File: src/rtl/ecc_pkg.sv
// ecc_pkg: shared definitions for the SECDED encoder (and its matching decoder).
//  - calc_m()     : number of Hamming check bits for K information bits
//  - is_pow2()    : identifies check-bit positions
//  - cw_build()   : scatters information bits onto non-power-of-two positions
//  - ecc_encode() : fills check bits p(2**j) and overall parity p0
//  - ecc_order()  : applies the P0_LSB output ordering
//  - inj_state_t  : one-shot error-injection FSM states
// Functions work on a fixed maximum codeword width so they can be shared by
// any K; callers zero-extend inputs and size-cast the results.
package ecc_pkg;

    localparam int MAX_W = 64;    // largest supported codeword width (n+1)
    localparam int MAX_M = 7;     // loop bound for check-bit index
    localparam int AW    = 6;     // bits needed to index MAX_W positions

    typedef enum logic {
        IDLE,
        ARMED
    } inj_state_t;

    function automatic int calc_m(input int k);
        int m = 0;
        while ((1 << m) < (m + k + 1)) m++;
        return m;
    endfunction

    function automatic logic is_pow2(input int i);
        return (i > 0) && ((i & (i - 1)) == 0);
    endfunction

    // Information bits land on positions 3,5,6,7,9,... in ascending order, LSB first.
    function automatic logic [MAX_W-1:0] cw_build(input logic [MAX_W-1:0] d, input int n);
        logic [MAX_W-1:0] cw;
        int               j;
        cw = '0;
        j  = 0;
        for (int i = 1; i < MAX_W; i++) begin
            if (i <= n && !is_pow2(i)) begin
                cw[i[AW-1:0]] = d[j[AW-1:0]];
                j++;
            end
        end
        return cw;
    endfunction

    function automatic logic ecc_p0(input logic [MAX_W-1:0] cw);
        // bits above n and bit 0 are zero when this is called
        return ^cw;
    endfunction

    function automatic logic [MAX_W-1:0] ecc_encode(input logic [MAX_W-1:0] d, input int n, input int m);
        logic [MAX_W-1:0] cw;
        logic             p;
        int               pos;
        cw = cw_build(d, n);
        for (int b = 0; b < MAX_M; b++) begin
            if (b < m) begin
                p   = 1'b0;
                pos = 1 << b;
                for (int i = 1; i < MAX_W; i++) begin
                    if (i <= n && ((i >> b) & 1) == 1 && i != pos)
                        p = p ^ cw[i[AW-1:0]];
                end
                cw[pos[AW-1:0]] = p;
            end
        end
        cw[0] = ecc_p0(cw);
        return cw;
    endfunction

    // p0_lsb=0 moves p0 from bit 0 up to bit n: q = {cw[0], cw[n:1]}.
    function automatic logic [MAX_W-1:0] ecc_order(input logic [MAX_W-1:0] cw, input int n, input int p0_lsb);
        logic [MAX_W-1:0] q;
        if (p0_lsb != 0) return cw;
        q             = cw >> 1;
        q[n[AW-1:0]]  = cw[0];
        return q;
    endfunction

endpackage

File: src/rtl/ecc_enc_if.sv
// ecc_enc_if: valid/ready stream bundle used on both sides of the encoder.
//  data  : payload, W bits
//  valid : payload valid (driven by master)
//  ready : sink accepts this cycle (driven by slave)
interface ecc_enc_if #(
    parameter int W = 8
);
    logic [W-1:0] data;
    logic         valid;
    logic         ready;

    modport master (output data, output valid, input ready);
    modport slave  (input data, input valid, output ready);
endinterface

File: src/rtl/ecc_pipe_slice.sv
// ecc_pipe_slice: one valid/ready register stage with full throughput.
//  clk_i, rstn_i        : clock, asynchronous active-low reset
//  in_data/in_valid     : upstream payload
//  in_ready             : stage can take a beat (empty, or draining this cycle)
//  out_data/out_valid   : registered payload, held stable while stalled
//  out_ready            : downstream accepts
module ecc_pipe_slice #(
    parameter int W = 8
) (
    input  logic         clk_i,
    input  logic         rstn_i,
    input  logic [W-1:0] in_data,
    input  logic         in_valid,
    output logic         in_ready,
    output logic [W-1:0] out_data,
    output logic         out_valid,
    input  logic         out_ready
);

    logic [W-1:0] data_reg;
    logic         valid_reg;

    assign in_ready  = ~valid_reg | out_ready;
    assign out_data  = data_reg;
    assign out_valid = valid_reg;

    always_ff @(posedge clk_i or negedge rstn_i) begin
        if (!rstn_i) begin
            valid_reg <= 1'b0;
            data_reg  <= '0;
        end else if (in_ready) begin
            valid_reg <= in_valid;
            // payload only moves on a real beat so a stalled output never changes
            if (in_valid) data_reg <= in_data;
        end
    end

endmodule

File: src/rtl/ecc_enc.sv
// ecc_enc: extended-Hamming (SECDED) encoder with valid/ready streaming,
// 0..2 register stages and a one-shot error-injection FSM.
//  clk_i, rstn_i : clock, asynchronous active-low reset
//  in_if         : slave stream, data = K information bits
//  out_if        : master stream, data = n+1 bit codeword (P0_LSB ordering)
//  inj_arm_i     : pulse, arms a one-shot XOR injection
//  inj_mask_i    : XOR mask in output bit ordering, sampled with inj_arm_i
//  inj_busy_o    : injection armed but not yet attached to a beat
module ecc_enc
    import ecc_pkg::*;
#(
    parameter  int K       = 8,
    parameter  int LATENCY = 0,
    parameter  int P0_LSB  = 1,
    localparam int M       = calc_m(K),
    localparam int N       = M + K,
    localparam int W       = N + 1
) (
    input  logic         clk_i,
    input  logic         rstn_i,
    ecc_enc_if.slave     in_if,
    ecc_enc_if.master    out_if,
    input  logic         inj_arm_i,
    input  logic [W-1:0] inj_mask_i,
    output logic         inj_busy_o
);

    inj_state_t     state_reg, state_next;
    logic [W-1:0]   mask_reg, mask_next;
    logic [W-1:0]   beat_mask;
    logic           accept;

    logic [W+K-1:0] mid_pay;
    logic [K-1:0]   mid_data;
    logic [W-1:0]   mid_mask;
    logic           mid_valid, mid_ready;
    logic [W-1:0]   enc_cw;
    logic [2*W-1:0] out_pay;

    assign accept = in_if.valid & in_if.ready;

    always_ff @(posedge clk_i or negedge rstn_i) begin
        if (!rstn_i) begin
            state_reg <= IDLE;
            mask_reg  <= '0;
        end else begin
            state_reg <= state_next;
            mask_reg  <= mask_next;
        end
    end

    // beat_mask is the mask that rides along with the beat accepted this cycle
    always_comb begin
        state_next = state_reg;
        mask_next  = mask_reg;
        beat_mask  = '0;
        case (state_reg)
            IDLE: begin
                if (inj_arm_i) begin
                    if (accept) begin
                        beat_mask = inj_mask_i;
                    end else begin
                        state_next = ARMED;
                        mask_next  = inj_mask_i;
                    end
                end
            end
            ARMED: begin
                if (accept) begin
                    beat_mask  = mask_reg;
                    state_next = IDLE;
                    mask_next  = '0;
                end
            end
            default: state_next = IDLE;
        endcase
    end

    assign inj_busy_o = (state_reg == ARMED);

    // Input stage carries raw data so the encoder logic sits between registers.
    generate
        if (LATENCY == 2) begin : g_in_stage
            ecc_pipe_slice #(.W(W + K)) u_in_slice (
                .clk_i     (clk_i),
                .rstn_i    (rstn_i),
                .in_data   ({beat_mask, in_if.data}),
                .in_valid  (in_if.valid),
                .in_ready  (in_if.ready),
                .out_data  (mid_pay),
                .out_valid (mid_valid),
                .out_ready (mid_ready)
            );
        end else begin : g_in_bypass
            assign mid_pay     = {beat_mask, in_if.data};
            assign mid_valid   = in_if.valid;
            assign in_if.ready = mid_ready;
        end
    endgenerate

    assign mid_data = mid_pay[K-1:0];
    assign mid_mask = mid_pay[W+K-1:K];
    assign enc_cw   = W'(ecc_order(ecc_encode(MAX_W'(mid_data), N, M), N, P0_LSB));

    generate
        if (LATENCY >= 1) begin : g_out_stage
            ecc_pipe_slice #(.W(2 * W)) u_out_slice (
                .clk_i     (clk_i),
                .rstn_i    (rstn_i),
                .in_data   ({mid_mask, enc_cw}),
                .in_valid  (mid_valid),
                .in_ready  (mid_ready),
                .out_data  (out_pay),
                .out_valid (out_if.valid),
                .out_ready (out_if.ready)
            );
        end else begin : g_out_bypass
            assign out_pay      = {mid_mask, enc_cw};
            assign out_if.valid = mid_valid;
            assign mid_ready    = out_if.ready;
        end
    endgenerate

    // Injection is applied last so the mask is in q_o bit ordering.
    assign out_if.data = out_pay[W-1:0] ^ out_pay[2*W-1:W];

endmodule

File: src/flat_wrapper.sv
// flat-port wrapper written by rule: the top's interface ports become plain ports
module ecc_enc_flat import ecc_pkg::*;
#(
    parameter  int K       = 8,
    parameter  int LATENCY = 0,
    parameter  int P0_LSB  = 1,
    localparam int M       = calc_m(K),
    localparam int N       = M + K,
    localparam int W       = N + 1
)
  (clk_i, rstn_i, inj_arm_i, inj_mask_i, inj_busy_o, in_if_data, in_if_valid, in_if_ready, out_if_data, out_if_valid, out_if_ready);
  ecc_enc_if #(.W(K)) in_if_i ();
  ecc_enc_if #(.W((13))) out_if_i ();
  input  logic clk_i;
  input  logic rstn_i;
  input  logic inj_arm_i;
  input  logic [W-1:0] inj_mask_i;
  output logic inj_busy_o;
  input wire logic [$bits(in_if_i.data)-1:0] in_if_data;
  input wire logic [$bits(in_if_i.valid)-1:0] in_if_valid;
  output wire logic [$bits(in_if_i.ready)-1:0] in_if_ready;
  output wire logic [$bits(out_if_i.data)-1:0] out_if_data;
  output wire logic [$bits(out_if_i.valid)-1:0] out_if_valid;
  input wire logic [$bits(out_if_i.ready)-1:0] out_if_ready;
  assign in_if_i.data = in_if_data;
  assign in_if_i.valid = in_if_valid;
  assign in_if_ready = in_if_i.ready;
  assign out_if_data = out_if_i.data;
  assign out_if_valid = out_if_i.valid;
  assign out_if_i.ready = out_if_ready;
  ecc_enc #(.K(K), .LATENCY(LATENCY), .P0_LSB(P0_LSB)) u_core (.clk_i(clk_i), .rstn_i(rstn_i), .in_if(in_if_i), .out_if(out_if_i), .inj_arm_i(inj_arm_i), .inj_mask_i(inj_mask_i), .inj_busy_o(inj_busy_o));
endmodule
File: config.mk
export PLATFORM = ihp-sg13g2
export DESIGN_NAME = ecc_enc_flat
export DESIGN_NICKNAME = d
export VERILOG_FILES = /design/src/rtl/ecc_pkg.sv /design/src/rtl/ecc_enc_if.sv /design/src/rtl/ecc_pipe_slice.sv /design/src/rtl/ecc_enc.sv /design/src/flat_wrapper.sv
export SDC_FILE = /design/constraint.sdc
export NUM_CORES = 1
export LEC_CHECK = 0
export BUFFER_PORTS_ARGS = -buffer_cell sg13g2_buf_2
export CORE_MARGIN = 17
export CORE_UTILIZATION = 40
export DETAILED_ROUTE_END_ITERATION = 8
export PLACE_DENSITY_LB_ADDON = 0.08
export RECOVER_POWER = 25
export SLEW_MARGIN = 0
export SYNTH_ARGS = -nofsm -noshare
export SYNTH_HDL_FRONTEND = slang
export SYNTH_SLANG_ARGS = --single-unit
File: constraint.sdc
create_clock -name clk_i -period 1.3 [get_ports clk_i]
set_input_delay 0.26 -clock clk_i [delete_from_list [all_inputs] [get_ports clk_i]]
set_output_delay 0.26 -clock clk_i [all_outputs]
set_load 0.02 [all_outputs]
==> reports/metrics.yaml, run 1 <==
worst_setup_path:
  cp_data_arrival_time_ns: 1.06
  crit_path_max_fanout: 2
  path_cells: "buf_16, xnor2_1, xnor2_1, xor2_1, xnor2_1, xnor2_1, buf_2"
  setup.reg_to_reg.worst_slack_ns: 0.11
  critPathMaxStageDelay_ns: 0.15
  critPathSlowestCell: "sg13g2_xor2_1"
  ff_to_ff_path_depth: 10
  rr_endpoint: "u_core.mask_reg[10]"
  worst_path_most_repeated_cell: "sg13g2_xnor2_1"
  worstReg2RegStart: "u_core.inj_busy_o"
  startpoint_type: "primary input"
  crit_required_ns: 1.04
  criticalPathCategory: "primary input to primary output"
  worst_setup_path_end_kind: "primary output"
yosys:
  postSynthRegisterBits: 14
  synth.net_count: 121
  largest_area_contributor_in_the_netlist: "sg13g2_dfrbpq_1"
  synth-seq-area-share_pct: 44.1
  yosys_warnings: 1
  synth.cell_area_mm2: 0.00155
  synth.distinct_cells: 13
  synth_area_leaders: "sg13g2_dfrbpq_1 (44%), sg13g2_xnor2_1 (22%), sg13g2_a22oi_1 (18%)"
  synth_area_per_cell_um2: 16.4
  netlist_instances: 95
  yosys.area.top_type_share_pct: 44.1
pwr:
  power.clock.fraction_pct: 12.7
  report.power.total_mw: 1.14
  p_seq_share_pct: 59.0
  power.ir.vdd_worst_uv: 5070
  switchingPower_mw: 0.286
  p_leak_nw: 96.9
  power_frac_comb_pct: 28.3
  switching_share_pct: 25.1
  cellInternalPower_mw: 0.854
  powerDensity_mw_per_mm2: 529
drt:
  drcViolationCount: 0
  viasPerCell: 5.63
  pre_repair_dr_iteration_count: 4
  route.final.wire_length_um: 3870
  routed_wire_length_per_instance_um: 25.3
  ant_nets: 0
  initialDrtViolationCount: 37
  routed-via-count: 862
placed_design:
  place_inst: 144
  detailedPlace.worstSlack_ns: -0.0291
  gpl.final_weighted_congestion: 0.491
  dp.final_hpwl_um: 3050
  dpl-instance-area_mm2: 0.00199
  port_buffers: 41
sta:
  final_min_period_over_clock_period_pct: 102
  fmax_ghz: 0.757
  final.min_clock_period_ns: 1.32
  slew_viol_final: 0
  grt_setup_unrepaired: "yes"
  finalWorstSetupSlack_ns: -0.0211
  final.setup.tns_ns: -0.0211
  timing.max_slew.rel_slack_pct: 92.3
  number_of_hold_violations_in_the_final_report: 0
  timing.hold.ws_ns: 0.224
  setup_viol_count_final: 1
  fin_worst_skew_ns: 0.00125
  pins_over_their_fanout_limit: 0
  max_slew.worst_pin.slew_ns: 0.194
cells_and_area:
  end_of_flow_core_utilization_pct: 61.4
  layout.cells.most_common_list: "sg13g2_buf_2 (45), sg13g2_a22oi_1 (26), sg13g2_xnor2_1 (24), sg13g2_buf_1 (15)"
  final_nets: 181
  area_growth_pct: 38.7
  largest_register_ffs: 13
  antenna_cells_inserted: 0
  drive_above_1_share_pct: 34.0
  layout_commonest_cell: "sg13g2_buf_2"
  design_area_mm2: 0.00216
  stdcell_count: 153
clocking:
  htreeDepth: 1
  ctsLongestPathBuffers: 2
  clkLatencyLatePin_ns: 0.18
  tritoncts_clock_tree: "built"
  clk_pin_slew_worst_paths_ns: 0.09
  numCtsBuffers: 3
  holdBufCountCts: 0
  cts_sinks: 14
  clk_root_buffer_cell: "sg13g2_buf_2"
run_status:
  violations_in_the_final_reports: "negative setup slack"
  status: "finished with violations"
floorplan:
  die_width_um: 96.4
  area_of_the_die_mm2: 0.00928
  boundaryPins: 42
  placementRows: 15
  core-area_mm2: 0.00351
  well_tap_cells: 0
  floorplan.die.height_um: 96.4
  initial_core_util_pct: 44.3
grt:
  grtUsagemetal2_pct: 16.7
  grt_use_metal4_pct: 0
  grt_pass1_vias: 872
  grt_use_total_pct: 6.03
  grt_first_pass_wirelength_um: 6000
  grt_start_max_net_pins: 9
  grt.busiest_layer: "Metal2"
  grtUsagemetal3_pct: 8.54
  grt_overflow: 0
  grt_antenna_before_repair: 0
hold_path:
  timing.hold.worst_path_depth: 2
  hold-path-endpoint: "u_core.inj_busy_o"
  hp-class: "primary input to flop"
  hold_path.startpoint: "in_if_valid"
flow_run:
  cap_viol_max_count: 0
==> power groups by stage <==
stage	logic [mW]	clock network, mW	registers (mW)
after floorplan	0.175	0	0.683
after global placement	0.304	0	0.684
after detailed placement	0.307	0	0.686
after CTS	0.321	0.147	0.672
after global routing	0.358	0.161	0.674
final	0.323	0.145	0.673
==> worst max-delay path by stage <==
stage,start,to,slack (ns),cells after the start
4_1_cts,in_if_data[5],out_if_data[0],-0.03,7
5_1_grt,u_core.inj_busy_o,out_if_data[0],-0.09,6
6_report,in_if_data[6],out_if_data[0],-0.02,7
3_5_place_dp,in_if_data[6],out_if_data[0],-0.03,7
2_1_floorplan,in_if_data[6],out_if_data[0],0.09,5
3_3_place_gp,in_if_data[6],out_if_data[0],0.002,7
==> cells by family after synthesis <==
| logic type | share of synthesized area [%] |
|---|---|
| compound gates | 18.7 |
| flops | 44.1 |
| buf+inv | 8.06 |
| simple gates | 3.85 |
| xor+xnor | 25.2 |
==> routing by layer <==
layer   share of wire, %  routed length [um]
Metal2                57                2210
Metal3                42                1610
Metal4               1.1                  43
Metal5                 0                   0
==> Yosys cell counts <==
library cell     count
sg13g2_a21oi_1       1
sg13g2_nor2_1        3
sg13g2_nor2b_1       1
sg13g2_nand2_1       1
sg13g2_nand2b_1      1
sg13g2_dfrbpq_1     14
sg13g2_and3_1        1
sg13g2_buf_1         5
sg13g2_xor2_1        3
sg13g2_a22oi_1      26
sg13g2_buf_2         2
sg13g2_inv_1        13
sg13g2_xnor2_1      24
==> layout make-up <==
class,count,area (um^2)
multi-input combinational,61,748
fill,197,1350
inverter,13,70.8
clock buffer,3,27.2
timing repair buffer,62,624
sequential,14,688
==> worst max-delay path: cells and delay by family <==
kind / cells / cell delay [ns]
buffers and inverters: 2 / 0.17
XOR/XNOR: 5 / 0.62
==> repair_timing <==
item	CTS	global route
resized for setup	9	8
endpoints found under the setup margin	13	13
setup buffers	2	6
pin swaps	5	7
Power figures use the tool's default switching activity.
==> run 2: changes to the inputs <==
- ABC_AREA: unset -> 1
- CTS_BUF_LIST: unset -> sg13g2_buf_16
- SYNTH_HIERARCHICAL: unset -> 1
==> run 2 against run 1 <==
The flow now finishes without violations. Final cell count up 43%. Utilization down 4.7 points. Hold slack better by 0.077 ns. Critical path depth up 4. Sequential power up 1%.
==> reports/metrics.yaml, run 2 <==
grt:
  grt_use_total_pct: 5.87  # -0.16 points
  grt_pass1_vias: 1215  # +39%
  grt_first_pass_wirelength_um: 7300  # +22%
  grt_overflow: 0  # unchanged
  grt_antenna_before_repair: 0  # unchanged
  grt_start_max_net_pins: 9  # unchanged
yosys:
  synthXorXnorAreaFrac_pct: 14.7  # -11 points
  synth_area_per_cell_um2: 12.7  # -22%
  synth.net_count: 189  # +56%
  synth_area_leaders: "sg13g2_dfrbpq_1 (33%), sg13g2_nand3_1 (14%), sg13g2_xnor2_1 (13%)"
  synth.distinct_cells: 16  # +3
  synth-simple-area-share_pct: 28.1  # +24 points
  postSynthRegisterBits: 14  # unchanged
  synth_comb_area_leader: "simple AND/OR/NAND/NOR gates"
  synth.cell_area_mm2: 0.00208  # +34%
  largest_area_contributor_in_the_netlist: "sg13g2_dfrbpq_1"
  yosys_warnings: 4  # +3
  post_synthesis_compound_gate_area_fraction_pct: 12.2  # -6.5 points
  synth_common_cells: "sg13g2_nand3_1 (33), sg13g2_nand2_1 (23), sg13g2_o21ai_1 (23), sg13g2_inv_1 (22), sg13g2_xnor2_1 (19)"
  synth.most_common_cell: "sg13g2_nand3_1"
  synth_top_flop_cell: "sg13g2_dfrbpq_1"
  synth-seq-area-share_pct: 33.0  # -11 points
  post_synth_mux_area_share_pct: 0  # unchanged
  yosys.area.top_type_share_pct: 33.0  # -11 points
  netlist_instances: 163  # +72%
sta:
  final.min_clock_period_ns: 1.28  # -0.0438 ns
  number_of_hold_violations_in_the_final_report: 0  # unchanged
  slew_viol_final: 0  # unchanged
  setup_viol_count_final: 0  # -1
  fmax_ghz: 0.783  # +3.4%
  timing.hold.ws_ns: 0.301  # +0.0767 ns
  max_slew.worst_pin.slew_ns: 0.225  # +0.0309 ns
  final_min_period_over_clock_period_pct: 98.3  # -3.4 points
  fin_worst_skew_ns: 0.00139  # +0.000135 ns
  pins_over_their_fanout_limit: 0  # unchanged
  timing.max_slew.rel_slack_pct: 91.0  # -1.2 points
  finalWorstSetupSlack_ns: 0.0227  # +0.0438 ns
  grt_setup_unrepaired: "yes"
floorplan:
  boundaryPins: 42  # unchanged
  core-area_mm2: 0.00487  # +39%
  well_tap_cells: 0  # unchanged
  floorplan.die.height_um: 106  # +10%
  die_width_um: 106  # +10%
  initial_core_util_pct: 42.7  # -1.6 points
  placementRows: 18  # +3
  area_of_the_die_mm2: 0.0112  # +21%
flow_run:
  cap_viol_max_count: 0  # unchanged
pwr:
  switchingPower_mw: 0.362  # +27%
  power_frac_comb_pct: 26.4  # -1.9 points
  power.ir.vdd_worst_uv: 3220  # -37%
  p_leak_nw: 142  # +46%
  report.power.total_mw: 1.55  # +36%
  switching_share_pct: 23.4  # -1.7 points
  power.clock.fraction_pct: 29.6  # +17 points
  powerDensity_mw_per_mm2: 561  # +6.1%
  p_seq_share_pct: 44.0  # -15 points
  cellInternalPower_mw: 1.19  # +39%
cells_and_area:
  largest_register_ffs: 13  # unchanged
  end_of_flow_core_utilization_pct: 56.7  # -4.7 points
  stdcell_count: 219  # +43%
  area_growth_pct: 32.9
  layout_commonest_cell: "sg13g2_buf_2"
  drive_above_1_share_pct: 31.5  # -2.5 points
  antenna_cells_inserted: 0  # unchanged
  layout.cells.most_common_list: "sg13g2_buf_2 (41), sg13g2_nand3_1 (33), sg13g2_o21ai_1 (23), sg13g2_inv_1 (22), sg13g2_xnor2_1 (19)"
  final_nets: 247  # +36%
clocking:
  ctsLongestPathBuffers: 2  # unchanged
  numCtsBuffers: 3  # unchanged
  clkLatencyLatePin_ns: 0.12  # -0.06 ns
  htreeDepth: 1  # unchanged
  clk_pin_slew_worst_paths_ns: 0.02  # -0.07 ns
  cts_sinks: 14  # unchanged
  clk_root_buffer_cell: "sg13g2_buf_16"
  holdBufCountCts: 0  # unchanged
  tritoncts_clock_tree: "built"
placed_design:
  detailedPlace.worstSlack_ns: -0.0118  # +0.0173 ns
  gpl.final_weighted_congestion: 0.473  # -3.5%
  place_inst: 214  # +49%
  port_buffers: 41  # unchanged
  dp.final_hpwl_um: 3800  # +25%
drt:
  routed_wire_length_per_instance_um: 21.0  # -17%
  pre_repair_dr_iteration_count: 4  # unchanged
  initialDrtViolationCount: 41  # +11%
  routed-via-count: 1161  # +35%
  viasPerCell: 5.30  # -5.9%
  route.final.wire_length_um: 4590  # +19%
  drcViolationCount: 0  # unchanged
  ant_nets: 0  # unchanged
worst_setup_path:
  worst_path_most_repeated_cell: "sg13g2_nand2_2"
  cp_data_arrival_time_ns: 1.02  # -0.04 ns
  path_cells: "buf_4, xnor2_1, buf_2, buf_2, nand2_2, nand2_2, nand2_2, nand2_2, nand2_2, nand2_2, buf_8"
  cp_bufs_invs: 4  # +2
  worst_setup_path_end_kind: "primary output"
  critPathTopFamily: "buffers and inverters"
  startpoint_type: "primary input"
  crit_path_max_fanout: 4  # +2
  critPathMaxStageDelay_ns: 0.14  # about the same
  crit_required_ns: 1.04  # about the same
  criticalPathCategory: "primary input to primary output"
  critPathSlowestCell: "sg13g2_buf_2"
run_status:
  status: "completed"
hold_path:
  hp-class: "flop to flop"
run 2: what timing repair did:
action                     in CTS  in global routing
resized for setup               0                 17
setup endpoints to repair       1                  9
setup buffers                   1                  1
pin swaps                       1                  8
run 2: worst reg2reg max path: cells and delay by family (launching register included):
kind                   cells  stage delay (ns)
AO/OA/AOI/OAI              2             0.21
buffers and inverters      4             0.40
flip-flops                 1             0.20
AND/OR/NAND/NOR            1             0.08
run 2: path summary, 6_finish.rpt:
check	cells after the start	end	slack [ns]	from
worst max-delay path	11	out_if_data[0]	0.02	in_if_data[3]
worst min-delay path	2	u_core/mask_reg[1]	0.30	u_core/mask_reg[1]
worst max register to register	7	u_core/mask_reg[12]	0.29	u_core/inj_busy_o
worst min register to register	2	u_core/mask_reg[1]	0.30	u_core/mask_reg[1]
max in group asynchronous	2	u_core/mask_reg[9]	0.53	rstn_i
min in group asynchronous	1	u_core/inj_busy_o	0.48	rstn_i
run 2: logic make-up (layout without fill, tap and decap cells):
family | after synthesis | in the layout
XOR/XNOR | 21 | 21
buffers and inverters | 33 | 89
AND/OR/NAND/NOR | 67 | 67
flip-flops | 14 | 14
AO/OA/AOI/OAI | 28 | 28
run 2: power groups by stage:
stage,combinational (mW),clock (mW),sequential (mW)
2_1_floorplan,0.234,0,0.686
3_3_place_gp,0.375,0,0.686
3_5_place_dp,0.382,0,0.687
4_1_cts,0.385,0.468,0.683
5_1_grt,0.451,0.483,0.687
6_report,0.408,0.459,0.682
run 2: final cells by class:
cell class	count	area [um^2]
inverter	24	142
clock buffer	3	136
multi-input combinational	116	1160
fill	315	2100
timing repair buffer	62	637
sequential	14	686
run 2: routing by layer:
metal   wire length, um  track usage [%]
Metal3             1870             8.61
Metal2             2680             15.6
Metal4               49            0.175
Metal5                0                0
run 2: through the flow:
step | TNS [ns] | cell area, um^2
2_1_floorplan | 0 | 2080
3_3_place_gp | 0 | 2530
3_5_place_dp | -0.0118 | 2530
4_1_cts | 0 | 2670
5_1_grt | -0.0165 | 2760
6_report | 0 | 2760
==> run 3: changes to the inputs <==
- RECOVER_POWER: 25 -> 50
==> run 3 against run 2 <==
Critical path depth did not move. Highest routed layer unchanged. Critical path type unchanged. Global-route usage did not move. Non-clock buffer count did not move. Die area did not move. Hold slack improved by 0.00086 ns. Combinational power fell by 1%. Final cell count did not move. Clock-buffer cell count did not move. Sequential cell count did not move.
==> reports/metrics.yaml, run 3 (synthesized netlist as in run 2, its figures left out) <==
floorplan:
  boundaryPins: 42  # unchanged
  initial_core_util_pct: 42.7  # unchanged
  floorplan.die.height_um: 106  # unchanged
  die_width_um: 106  # unchanged
  area_of_the_die_mm2: 0.0112  # unchanged
  well_tap_cells: 0  # unchanged
  placementRows: 18  # unchanged
  core-area_mm2: 0.00487  # unchanged
sta:
  final.min_clock_period_ns: 1.28  # -0.000444 ns
  max_slew.worst_pin.slew_ns: 0.225  # +0.00000334 ns
  slew_viol_final: 0  # unchanged
  fmax_ghz: 0.783  # about the same
  setup_viol_count_final: 0  # unchanged
  final_min_period_over_clock_period_pct: 98.2  # about the same
  number_of_hold_violations_in_the_final_report: 0  # unchanged
  timing.hold.ws_ns: 0.302  # +0.000857 ns
  grt_setup_unrepaired: "yes"
  pins_over_their_fanout_limit: 0  # unchanged
  fin_worst_skew_ns: 0.00158  # +0.000189 ns
  timing.max_slew.rel_slack_pct: 91.0  # about the same
  final.setup.tns_ns: 0  # unchanged
cells_and_area:
  design_area_mm2: 0.00274  # -0.66%
  end_of_flow_core_utilization_pct: 56.4  # -0.37 points
  antenna_cells_inserted: 0  # unchanged
  area_growth_pct: 32.1
  layout.filler_cells: 315  # unchanged
  final_nets: 247  # unchanged
  register_area_um2: 686  # unchanged
  drive_above_1_share_pct: 30.6  # -0.91 points
  layout_commonest_cell: "sg13g2_buf_2"
  layout.cells.most_common_list: "sg13g2_buf_2 (40), sg13g2_nand3_1 (33), sg13g2_o21ai_1 (23), sg13g2_inv_1 (22), sg13g2_xnor2_1 (19)"
  stdcell_count: 219  # unchanged
  multi_input_comb_area_mm2: 0.00116  # unchanged
  largest_register_ffs: 13  # unchanged
pwr:
  p_seq_share_pct: 44.2  # +0.2 points
  power.ir.vdd_worst_uv: 3220  # about the same
  power.clock.fraction_pct: 29.7  # about the same
  powerDensity_mw_per_mm2: 563  # +0.32%
  power_frac_comb_pct: 26.1  # -0.3 points
  p_leak_nw: 142  # +0.63%
  switching_share_pct: 23.5  # +0.065 points
  switchingPower_mw: 0.362  # about the same
  cellInternalPower_mw: 1.18  # -0.42%
worst_setup_path:
  crit_path_max_fanout: 4  # unchanged
  worst_setup_path_end_kind: "primary output"
  critPathMaxStageDelay_ns: 0.14  # about the same
  worst_path_most_repeated_cell: "sg13g2_nand2_2"
  cp_data_arrival_time_ns: 1.02  # about the same
  worstReg2RegStart: "u_core/inj_busy_o"
  path_cells: "buf_4, xnor2_1, buf_2, buf_2, nand2_2, nand2_2, nand2_2, nand2_2, nand2_2, nand2_2, buf_8"
  critPathSlowestCell: "sg13g2_buf_2"
  rr_endpoint: "u_core/mask_reg[7]"
  ff_to_ff_path_depth: 8  # +1
  setup.reg_to_reg.worst_slack_ns: 0.24  # -0.05 ns
  criticalPathCategory: "primary input to primary output"
  crit_required_ns: 1.04  # about the same
  startpoint_type: "primary input"
drt:
  wl_metal3_um: 1860  # about the same
  drcViolationCount: 0  # unchanged
  routed_wire_length_per_instance_um: 20.9  # -0.17%
  ant_nets: 0  # unchanged
  wl_metal2_um: 2650  # -0.97%
  initialDrtViolationCount: 43  # +4.9%
  route.final.wire_length_um: 4590  # -0.17%
  viasPerCell: 5.32  # +0.26%
  routed-wl-metal4_um: 66  # +35%
  pre_repair_dr_iteration_count: 4  # unchanged
  routed-via-count: 1164  # +0.26%
clocking:
  numCtsBuffers: 3  # unchanged
  clkLatencyLatePin_ns: 0.12  # about the same
  clk_root_buffer_cell: "sg13g2_buf_16"
  htreeDepth: 1  # unchanged
  ctsLongestPathBuffers: 2  # unchanged
  clk_pin_slew_worst_paths_ns: 0.02  # about the same
  tritoncts_clock_tree: "built"
  cts_sinks: 14  # unchanged
hold_path:
  timing.hold.worst_path_depth: 2  # unchanged
  hold-path-endpoint: "u_core/mask_reg[1]"
  hold_path.startpoint: "u_core/mask_reg[1]"
  hp-class: "flop to flop"
flow_run:
  cap_viol_max_count: 0  # unchanged
grt:
  grt_overflow: 0  # unchanged
  grt_first_pass_wirelength_um: 7300  # unchanged
  grt_pass1_vias: 1215  # unchanged
  grt_start_max_net_pins: 9  # unchanged
  grt_antenna_before_repair: 0  # unchanged
  grt_use_total_pct: 5.87  # unchanged
placed_design:
  dpl-instance-area_mm2: 0.00253  # unchanged
  place_inst: 214  # unchanged
  dp.final_hpwl_um: 3800  # unchanged
  gpl.final_weighted_congestion: 0.473  # unchanged
  port_buffers: 41  # unchanged
run_status:
  status: "completed"
run 3: per-stage QoR:
| stage | total power [mW] | setup WS (ns) |
|---|---|---|
| after floorplan | 0.921 | 0.215 |
| after global placement | 1.06 | 0.00219 |
| after detailed placement | 1.07 | -0.0118 |
| after CTS | 1.54 | 0.00499 |
| after global routing | 1.61 | -0.0165 |
| final | 1.54 | 0.0232 |
run 3: worst max path at each step:
| stage | start | to | cells past startpoint |
|---|---|---|---|
| finish | in_if_data[3] | out_if_data[0] | 11 |
| global route | in_if_data[3] | out_if_data[0] | 11 |
| CTS | in_if_data[6] | out_if_data[0] | 11 |
| detailed placement | in_if_data[3] | out_if_data[0] | 9 |
| global placement | in_if_data[3] | out_if_data[0] | 9 |
| floorplan | u_core/inj_busy_o | out_if_data[1] | 5 |
run 3: worst max-delay path, delay by kind of cell:
kind                      cells  cell delay, ns
buffers and inverters         4            0.39
and+or+nand+nor               6            0.27
xor gates and xnor gates      1            0.10
run 3: final cells by class:
| type | count | area share (%) |
|---|---|---|
| Clock buffer | 3 | 4.96 |
| Multi-Input combinational cell | 116 | 42.3 |
| Timing Repair Buffer | 62 | 22.6 |
| Inverter | 24 | 5.16 |
| Sequential cell | 14 | 25.0 |
run 3: power by group through the flow:
stage | logic, mW | registers, mW | clock network [mW]
detailed placement | 0.382 | 0.687 | 0
finish | 0.402 | 0.682 | 0.459
floorplan | 0.234 | 0.686 | 0
global placement | 0.375 | 0.686 | 0
CTS | 0.385 | 0.683 | 0.468
global route | 0.445 | 0.687 | 0.483
run 3: timing repair:
| action | 4_1_cts | 5_1_grt |
|---|---|---|
| setup buffers | 1 | 1 |
| pin swaps | 1 | 8 |
| resized for setup | 0 | 17 |
| setup endpoints to repair | 1 | 9 |
| hold buffers | 0 | 0 |
run 3: routing by layer:
metal | vias up | GRT usage, % | part of all wire [%]
Metal3 | 15 | 8.61 | 41
Metal2 | 497 | 15.6 | 58
Metal4 | 0 | 0.175 | 1.4
Metal5 | - | 0 | 0
Metal1 | 652 | - | -
